$ cat src/rtl/aes_ctr_pkg.sv
`default_nettype none
// ============================================================================
// aes_ctr_pkg : shared types for the AES-256-CTR stream datapath
// Rev 1.0
// ============================================================================
package aes_ctr_pkg;

  localparam int AES_BLK_W = 128;

  typedef logic [AES_BLK_W-1:0] aes_blk_t;

  typedef enum logic [1:0] {
    IDLE  = 2'd0,
    RUN   = 2'd1,
    DRAIN = 2'd2
  } ctr_state_t;

endpackage
`default_nettype wire

$ cat src/rtl/ks_fifo.sv
`default_nettype none
// ============================================================================
// ks_fifo : synchronous keystream FIFO; a push into an empty FIFO with a
//           simultaneous pop passes straight through to o_head.
// Rev 1.0
// ============================================================================
module ks_fifo
  import aes_ctr_pkg::*;
#(
  parameter int DEPTH = 4
) (
  input  logic     clk,
  input  logic     rst,
  input  logic     i_push,
  input  aes_blk_t i_data,
  input  logic     i_pop,
  output logic     o_full,
  output logic     o_empty,
  output logic     o_avail,
  output aes_blk_t o_head
);

  localparam int c_PTR_W = $clog2(DEPTH);
  localparam int c_CNT_W = c_PTR_W + 1;

  aes_blk_t             r_mem [DEPTH];
  logic [c_PTR_W-1:0]   r_wr_ptr;
  logic [c_PTR_W-1:0]   r_rd_ptr;
  logic [c_CNT_W-1:0]   r_count;
  logic                 w_wr;
  logic                 w_rd;

  assign o_full  = (r_count == c_CNT_W'(DEPTH));
  assign o_empty = (r_count == '0);
  assign o_avail = !o_empty || i_push;
  assign o_head  = o_empty ? i_data : r_mem[r_rd_ptr];

  // Full+pop frees a slot for the push; empty+pop consumes the push directly.
  assign w_wr = i_push && (!o_full || i_pop) && !(o_empty && i_pop);
  assign w_rd = i_pop && !o_empty;

  always_ff @(posedge clk) begin
    if (w_wr) begin
      r_mem[r_wr_ptr] <= i_data;
    end
  end

  always_ff @(posedge clk) begin
    if (rst) begin
      r_wr_ptr <= '0;
      r_rd_ptr <= '0;
      r_count  <= '0;
    end else begin
      if (w_wr) begin
        r_wr_ptr <= r_wr_ptr + c_PTR_W'(1);
      end
      if (w_rd) begin
        r_rd_ptr <= r_rd_ptr + c_PTR_W'(1);
      end
      if (w_wr && !w_rd) begin
        r_count <= r_count + c_CNT_W'(1);
      end else if (!w_wr && w_rd) begin
        r_count <= r_count - c_CNT_W'(1);
      end
    end
  end

endmodule
`default_nettype wire

$ cat src/rtl/aes_ctr_stream.sv
`default_nettype none
// ============================================================================
// aes_ctr_stream : AES-256-CTR datapath around an external AES core; issues
//                  counter blocks, buffers keystream, XORs with payload.
//                  Optional wrap guard: AES_CTR_WRAP_GUARD_EN
// Rev 1.0
// ============================================================================
module aes_ctr_stream
  import aes_ctr_pkg::*;
#(
  parameter int DEPTH = 4,
  parameter int CTR_W = 32
) (
  input  logic     clk,
  input  logic     rst,
  input  logic     pi_start,
  input  aes_blk_t pi_iv,
  input  logic     pi_key_ready,
  output logic     m_core_tvalid,
  input  logic     m_core_tready,
  output aes_blk_t m_core_tdata,
  input  logic     pi_ks_valid,
  input  aes_blk_t pi_ks_data,
  input  logic     s_axis_tvalid,
  output logic     s_axis_tready,
  input  aes_blk_t s_axis_tdata,
  input  logic     s_axis_tlast,
  output logic     m_axis_tvalid,
  input  logic     m_axis_tready,
  output aes_blk_t m_axis_tdata,
  output logic     m_axis_tlast,
  output logic     po_busy,
  output logic     po_ks_overflow
`ifdef AES_CTR_WRAP_GUARD_EN
  ,
  output logic     po_ctr_wrap
`endif
);

  localparam int c_CNT_W = $clog2(DEPTH) + 1;

  ctr_state_t          r_state;
  ctr_state_t          w_state_next;
  aes_blk_t            r_ctr;
  aes_blk_t            w_ctr_inc;
  logic [CTR_W-1:0]    w_ctr_lo;
  logic                r_core_valid;
  logic [c_CNT_W-1:0]  r_outstanding;
  logic [c_CNT_W-1:0]  w_outstanding_next;
  logic                r_m_valid;
  logic                r_m_last;
  aes_blk_t            r_m_data;
  logic                r_overflow;
  logic                w_start;
  logic                w_core_hs;
  logic                w_s_ready;
  logic                w_accept;
  logic                w_pop;
  logic                w_issue_ok;
  logic                w_wrap_block;
  logic                w_fifo_full;
  logic                w_fifo_empty;
  logic                w_fifo_avail;
  aes_blk_t            w_fifo_head;

  ks_fifo #(.DEPTH(DEPTH)) u_ks_fifo (
    .clk     (clk),
    .rst     (rst),
    .i_push  (pi_ks_valid),
    .i_data  (pi_ks_data),
    .i_pop   (w_pop),
    .o_full  (w_fifo_full),
    .o_empty (w_fifo_empty),
    .o_avail (w_fifo_avail),
    .o_head  (w_fifo_head)
  );

  assign w_start   = (r_state == IDLE) && pi_start;
  assign w_core_hs = r_core_valid && m_core_tready;
  assign w_ctr_lo  = r_ctr[CTR_W-1:0] + CTR_W'(1);

  generate
    if (CTR_W == AES_BLK_W) begin : g_ctr_full
      assign w_ctr_inc = w_ctr_lo;
    end else begin : g_ctr_part
      assign w_ctr_inc = {r_ctr[AES_BLK_W-1:CTR_W], w_ctr_lo};
    end
  endgenerate

`ifdef AES_CTR_WRAP_GUARD_EN
  logic r_ctr_wrap;
  logic w_wrap_hit;

  assign w_wrap_hit   = w_core_hs && (&r_ctr[CTR_W-1:0]);
  // A new message clears the flag on the same edge, so it must not block its first issue.
  assign w_wrap_block = w_wrap_hit || (r_ctr_wrap && !w_start);
  assign po_ctr_wrap  = r_ctr_wrap;

  always_ff @(posedge clk) begin
    if (rst) begin
      r_ctr_wrap <= 1'b0;
    end else if (w_start) begin
      r_ctr_wrap <= 1'b0;
    end else if (w_wrap_hit) begin
      r_ctr_wrap <= 1'b1;
    end
  end
`else
  assign w_wrap_block = 1'b0;
`endif

  always_ff @(posedge clk) begin
    if (rst) begin
      r_state <= IDLE;
    end else begin
      r_state <= w_state_next;
    end
  end

  always_comb begin
    w_state_next = r_state;
    w_s_ready    = 1'b0;
    w_accept     = 1'b0;
    w_pop        = 1'b0;
    case (r_state)
      IDLE: begin
        if (pi_start) begin
          w_state_next = RUN;
        end
      end
      RUN: begin
        w_s_ready = w_fifo_avail && (!r_m_valid || m_axis_tready);
        w_accept  = w_s_ready && s_axis_tvalid;
        w_pop     = w_accept;
        if (w_accept && s_axis_tlast) begin
          w_state_next = DRAIN;
        end
      end
      DRAIN: begin
        w_pop = w_fifo_avail;
        // A presented-but-unaccepted block would still return keystream later.
        if ((r_outstanding == '0) && w_fifo_empty && !r_core_valid) begin
          w_state_next = IDLE;
        end
      end
      default: begin
        w_state_next = IDLE;
      end
    endcase
  end

  always_comb begin
    w_outstanding_next = r_outstanding;
    if (w_core_hs && !w_pop) begin
      w_outstanding_next = r_outstanding + c_CNT_W'(1);
    end else if (!w_core_hs && w_pop) begin
      w_outstanding_next = r_outstanding - c_CNT_W'(1);
    end
  end

  assign w_issue_ok = (w_state_next == RUN) && pi_key_ready && !w_wrap_block &&
                      (w_outstanding_next < c_CNT_W'(DEPTH));

  always_ff @(posedge clk) begin
    if (rst) begin
      r_ctr         <= '0;
      r_core_valid  <= 1'b0;
      r_outstanding <= '0;
      r_m_valid     <= 1'b0;
      r_m_last      <= 1'b0;
      r_m_data      <= '0;
      r_overflow    <= 1'b0;
    end else begin
      if (w_start) begin
        r_ctr <= pi_iv;
      end else if (w_core_hs) begin
        r_ctr <= w_ctr_inc;
      end
      if (!r_core_valid || m_core_tready) begin
        r_core_valid <= w_issue_ok;
      end
      r_outstanding <= w_outstanding_next;
      if (w_accept) begin
        r_m_valid <= 1'b1;
        r_m_data  <= s_axis_tdata ^ w_fifo_head;
        r_m_last  <= s_axis_tlast;
      end else if (m_axis_tready) begin
        r_m_valid <= 1'b0;
      end
      if (pi_ks_valid && w_fifo_full && !w_pop) begin
        r_overflow <= 1'b1;
      end
    end
  end

  assign m_core_tvalid  = r_core_valid;
  assign m_core_tdata   = r_ctr;
  assign s_axis_tready  = w_s_ready;
  assign m_axis_tvalid  = r_m_valid;
  assign m_axis_tdata   = r_m_data;
  assign m_axis_tlast   = r_m_last;
  assign po_busy        = (r_state != IDLE);
  assign po_ks_overflow = r_overflow;

endmodule
`default_nettype wire

$ cat config.mk
export PLATFORM = ihp-sg13g2
export DESIGN_NAME = aes_ctr_stream
export DESIGN_NICKNAME = d
export VERILOG_FILES = /design/src/rtl/aes_ctr_pkg.sv /design/src/rtl/ks_fifo.sv /design/src/rtl/aes_ctr_stream.sv
export SDC_FILE = /design/constraint.sdc
export NUM_CORES = 1
export LEC_CHECK = 0
export BUFFER_PORTS_ARGS = -buffer_cell sg13g2_buf_2
export CORE_MARGIN = 35
export CORE_UTILIZATION = 45
export CTS_CLUSTER_DIAMETER = 30
export DETAILED_ROUTE_END_ITERATION = 8
export PLACE_DENSITY = 0.76
export SLEW_MARGIN = 40
export SYNTH_ARGS = -nofsm -noshare
export SYNTH_HDL_FRONTEND = slang
export SYNTH_SLANG_ARGS = --single-unit
$ cat constraint.sdc
create_clock -name clk -period 2.9 [get_ports clk]
set_input_delay 0.145 -clock clk [delete_from_list [all_inputs] [get_ports clk]]
set_output_delay 0.145 -clock clk [all_outputs]
set_load 0.01 [all_outputs]
Word-level counts from Yosys, hierarchy flattened
Memories as Yosys holds them, arrays and structs flattened. A register that Yosys moved wholly into a read port is not among the register bits.
Cells that the tools add are included.
Word-level totals
  input port bits: 393
  memory bits (writable): 512
  memories kept: 1
  register bits: 272
Cells by class
  multiplexer cells: 20
  bitwise operators: 1
  reduce and logical (&&, ||, !) cells: 39
  add/sub/neg operators: 7
  order comparisons: 1
  equal/unequal tests: 4
Memory list
  u_ks_fifo.r_mem: depth 4, bits a word 128, rd ports 1, clocked after memory_dff 1, write ports 1, RTL line ks_fifo.sv:26  | aes_blk_t r_mem [DEPTH];
Operator list (number)
  2-to-1 mux 128 bit: 2
  bitwise XOR 128 bit: 1
  adder 32 x 1 -> 32 bit, second input constant: 1
  2-to-1 mux 32 bit: 1
  logical AND 1 bit: 19
  2-to-1 mux 3 bit: 4
  2-to-1 mux 2 bit: 5
  logical NOT 1 bit: 9
  nonzero test 2 bit: 4
  adder 3 x 1 -> 3 bit, second input constant: 2
  logical NOT 3 bit: 2
  2-to-1 mux 1 bit: 6
  one-hot mux 2 bit (3 select lines): 1
  subtractor 3 x 1 -> 3 bit, second input constant: 2
  adder 2 x 1 -> 2 bit, second input constant: 2
  == test 2 x 1 -> 1 bit, second input constant: 2
  logical OR 1 bit: 4
  == test 3 bit, second input constant: 1
  < comparator 3 bit, second input constant: 1
  == test 2 bit, second input constant: 1
  logical NOT 2 bit: 1
  one-hot mux 1 bit (2 select lines): 1

Logic depth before layout (Yosys ltp)
  depth after elaboration: 13
  gate-level depth with buffers: 10

Modules after synthesis
Synthesis repeated with hierarchy kept, for this count alone.
Unflattened totals
  cell total of the unflattened synthesis: 2967
  area, all modules: 68696.8 um2
Modules (own cells, without submodules)
  ks_fifo: times used 1, area each 45501.5 um2, seq. area each 25523.2 um2, cells an instance 1575
  aes_ctr_stream: times used 1, area each 23195.3 um2, seq. area each 12982.0 um2, cells an instance 1392

Least setup slack after synthesis
Ideal clock, no wire load.
  path type: register to register
  from: register u_ks_fifo.r_count[0]
  to: memory u_ks_fifo.r_mem[0][100] (netlist name)
  stages on the path, launching flop included: 11
  arrival time: 1.213 ns
  setup time: 0.122 ns
  clock period less this slack: 1.335 ns
  path slack: 1.565 ns
  cells stage by stage: dfrbpq_1 buf_4 nor3_2 buf_4 and4_1 a21o_2 or4_1 buf_4 buf_16 buf_16 mux2_1
Between the ends
  word-level cells in the longest chain between the ends: 11
  elaborated cells on any way between the ends: 15
  classes of those cells: eq/ne: 1; mux: 3; reduce/logical: 11
RTL lines
  from (decl): RTL line ks_fifo.sv:29  | logic [c_CNT_W-1:0] r_count;
  from (signal assigned): RTL line ks_fifo.sv:61  | r_count <= r_count + c_CNT_W'(1);
  from (signal assigned): RTL line ks_fifo.sv:63  | r_count <= r_count - c_CNT_W'(1);
  logical NOT 3 bit: RTL line ks_fifo.sv:34  | assign o_empty = (r_count == '0);
  logical NOT 1 bit: RTL line ks_fifo.sv:35  | assign o_avail = !o_empty || i_push;
  logical OR 1 bit: RTL line ks_fifo.sv:35
  logical AND 1 bit: RTL line aes_ctr_stream.sv:132  | w_s_ready = w_fifo_avail && (!r_m_valid || m_axis_tready);
  logical AND 1 bit: RTL line aes_ctr_stream.sv:133  | w_accept = w_s_ready && s_axis_tvalid;
  one-hot mux 1 bit (2 select lines): RTL line aes_ctr_stream.sv:125  | case (r_state)
  logical OR 1 bit / logical AND 1 bit (equally long branches): RTL line ks_fifo.sv:39  | assign w_wr = i_push && (!o_full || i_pop) && !(o_empty && i_pop);
  logical AND 1 bit / logical NOT 1 bit (equally long branches): RTL line ks_fifo.sv:39
  logical AND 1 bit *: RTL line ks_fifo.sv:39
  2-to-1 mux 1 bit *: RTL line ks_fifo.sv:43  | if (w_wr) begin
  2-to-1 mux 1 bit (not written as such) *: RTL line ks_fifo.sv:44  | r_mem[r_wr_ptr] <= i_data;
  to (decl): RTL line ks_fifo.sv:26
Mark *: on every way between the ends. The rest lies on a longest branch, timed or not.

Final worst setup path
  from: register u_ks_fifo.r_count[2]
  to: register r_m_data[22] (netlist: m_axis_tdata[22])
Between the ends
  word-level cells in the longest chain between the ends: 6
  elaborated cells on any way between the ends: 8
  classes of those cells: mux: 2; bitwise: 1; reduce/logical: 5
RTL lines
  logical NOT 3 bit *: RTL line ks_fifo.sv:34
  logical NOT 1 bit: RTL line ks_fifo.sv:35
  logical OR 1 bit: RTL line ks_fifo.sv:35
  logical AND 1 bit: RTL line aes_ctr_stream.sv:132
  logical AND 1 bit: RTL line aes_ctr_stream.sv:133
  2-to-1 mux 1 bit: RTL line aes_ctr_stream.sv:125
  to (signal assigned): RTL line aes_ctr_stream.sv:185  | r_m_data <= s_axis_tdata ^ w_fifo_head;
  to (decl): RTL line aes_ctr_stream.sv:52  | aes_blk_t r_m_data;
Marks and branches as above.
A chain may end at the register's enable or synchronous reset.

==> run metrics <==
die extent in x 463 um; Final ANT Viol Nets 0; CP most frequent cell buf_1; Yosys top cell area share 55.4%; TritonCTS Buffers 306; Hold Violations, Final 0; IO Port Bufs 654; crit path kind reg -> reg; share of cells above drive strength 1 20.9%; DPL Wire Length 129000 um; Comb power frac 9.6%; Clock transition at path regs 0.02 ns; worst min path class in -> reg; Final Max Slew Viols 0; Metal4 WL 9540 um; Worst setup EP type flop; max-fanout violation count 1; DRC 0; VDD IR-drop max 0.0120 V; Rows 103; num tapcells 0; Design Power 47300 uW; Metal2 WL 103000 um; final instance area 0.102 sq mm; Slew headroom 72.5%; Most used DFF post-synth dfrbpq_1; reg2reg setup slack 0.63 ns; CTS Buffer Depth 4; GP Congestion 0.633; fmax 440 MHz; H-tree lvl count 6; Worst Path Arrival 2.54 ns; worst slew pin tran 0.690 ns; Vert. Die Dim 463 um; Ys Warns 1; pin count of the biggest net entering global routing 17; Synth area leaders dfrbpq_1, mux2_1, mux4_1; initial antenna violation count 3; critical-path cell list nor3_2, buf_1, buf_1, buf_1, buf_1, mux2_1, xor2_1, nand2_1, a21oi_1; Syn Area/Cell 23.1 sq um; Crit path max-delay family buffers and inverters; hold_sp pi_key_ready; internal power 38500 uW; Post-Syn Area 0.0695 sq mm; placed inst area 0.0791 sq mm; setup_tns 0 ns; Synth Instances 3002; reg2reg start u_ks_fifo.r_count[2]$_SDFFE_PP0P_; Final setup viols 0; TritonCTS clock tree done; Final period util 78.4%; Reg power frac 40.6%; Initial Utilization 45.4%; min Tclk post-route 2.27 ns; Buf/Inv on CP 4; sequential area share after synthesis 55.4%; DR WL/cell 37.3 um; TritonCTS Sinks 786; CP startpoint u_ks_fifo.r_count[2]$_SDFFE_PP0P_; gr ovfl total 0; Startpoint Class flop; Avg Vias per Cell 5.89; status finished, violations left; Yosys cell types 36; All-Layer GR Usage 11.4%; Clock Root Buffer buf_16; Req. time, crit path 3.17 ns; Max-Cap Viols 0; final WL 195000 um; Metal3 Routed Length 82200 um; Core ar. 0.153 sq mm; Core Util, Final 66.7%; vias in the first global route 31700; Sw Share 18.6%; die area 0.214 sq mm; area grow syn2layout 46.8%; Clock Skews 0.0180 ns; static leakage 4.32 uW; via count 30900; number of synthesized register bits 786; crit path max-delay cell type buf_1; Yosys top cell by area dfrbpq_1; RSZ-0062 raised after global routing false; # IOs 655; slowest cell delay on critical path 0.27 ns; switching power total 8790 uW; Crit Path Max Fanout 8; first-pass GRT wire length 277000 um; Nets 5477; initial drt markers 2225; PD cells 464 mW/mm^2; worst skew pair latency 0.42 ns; power share of the clock group 49.8%; failing checks fanout limit; Pre-Repair DR Iteration Count 5
[worst register-to-register path: stages, from the launching register on]
cell and delay, ns:
dfrbpq_1 0.24, nor3_2 0.23, buf_1 0.23, buf_1 0.27
buf_1 0.21, buf_1 0.25, mux2_1 0.26, xor2_1 0.17
nand2_1 0.12, a21oi_1 0.15
[path summary, 6_finish.rpt]
path	to	cells after the start
max reg2reg	m_axis_tdata[22]$_SDFFE_PP0P_	9
min reg2reg	po_ks_overflow$_SDFFE_PP0P_	2
max	m_axis_tdata[22]$_SDFFE_PP0P_	9
min	m_core_tvalid$_SDFFE_PP0P_	5
[what timing repair did]
item	CTS	global route
endpoints found under the hold margin	768	0
resized for setup	0	0
setup buffers	0	0
hold buffers	384	0
[placed cells by master, fill, tap and decap left out, types with 12 or more instances in the layout]
cell type | Yosys | final
inv_2 | 0 | 38
buf_2 | 68 | 674
inv_1 | 9 | 69
tiehi | 1 | 786
mux4_1 | 128 | 128
xor2_1 | 146 | 146
buf_16 | 24 | 337
nor2_1 | 37 | 37
dlygate4sd3_1 | 0 | 384
buf_1 | 197 | 281
nor3_1 | 12 | 12
o21ai_1 | 26 | 26
nand3_1 | 28 | 28
nand4_1 | 23 | 23
nand2_1 | 466 | 466
dfrbpq_1 | 786 | 786
buf_8 | 27 | 28
a21oi_1 | 254 | 254
and2_1 | 14 | 14
mux2_1 | 647 | 647
[Yosys cell counts (24+ instances only)]
master / count
dfrbpq_1: 786
mux2_1: 647
nand2_1: 466
a21oi_1: 254
buf_1: 197
xor2_1: 146
mux4_1: 128
buf_2: 68
buf_4: 40
nor2_1: 37
nand3_1: 28
buf_8: 27
o21ai_1: 26
buf_16: 24
[final cells by class]
class,count,area (sq um)
clock inverter,107,700
clock buffer,364,15900
antenna,1,5.44
tie,786,5700
fill,6132,50900
inverter,9,49.0
timing repair buffer,1345,14500
sequential,786,38500
multi-input combinational,1850,26500
[power by group through the flow]
stage,Sequential [uW],Combinational [uW],Clock [uW]
3_5_place_dp,19200,3960,0
5_1_grt,19400,4850,24200
2_1_floorplan,18900,3140,0
3_3_place_gp,19100,3900,0
4_1_cts,19200,4390,23400
6_report,19200,4530,23600
[routing by layer]
metal,GRT usage (%),share of wire [%],up-vias
Metal1,-,-,14700
Metal2,28.7,53,14800
Metal3,17.4,42,1328
Metal4,0.496,4.9,36
Metal5,0.0141,0.16,-
[state kept, by name, summed over array words and instances, names as in the netlist, named ones only]
register / cells
u_ks_fifo.r_mem: 512
m_axis_tdata: 128
m_core_tdata: 128
r_outstanding: 3
u_ks_fifo.r_count: 3
r_state: 2
u_ks_fifo.r_rd_ptr: 2
u_ks_fifo.r_wr_ptr: 2
m_axis_tlast: 1
m_axis_tvalid: 1
m_core_tvalid: 1
po_ks_overflow: 1
[through the flow]
| step | hold slack (ns) | setup slack [ns] | std cells |
|---|---|---|---|
| 6_report | 0.0713 | 0.627 | 5248 |
| 5_1_grt | 0.0186 | 0.467 | 5248 |
| 4_1_cts | 0.00493 | 0.792 | 5247 |
| 3_5_place_dp | 0.276 | 0.769 | 4392 |
| 3_3_place_gp | 0.282 | 0.822 | 4392 |
| 2_1_floorplan | 0.250 | 1.56 | 3787 |
[kinds of logic (layout without fill, tap and decap cells)]
kind of cell / after synthesis / after routing / synth area share (%)
simple gates: 629 / 629 / 7.19
compound gates: 289 / 289 / 3.83
flops: 786 / 786 / 55.4
xor+xnor: 157 / 157 / 3.28
buf+inv: 365 / 1825 / 6.34
mux: 775 / 775 / 23.9
other cells: 1 / 787 / 0.0104
(Power assumes the default switching activity.)
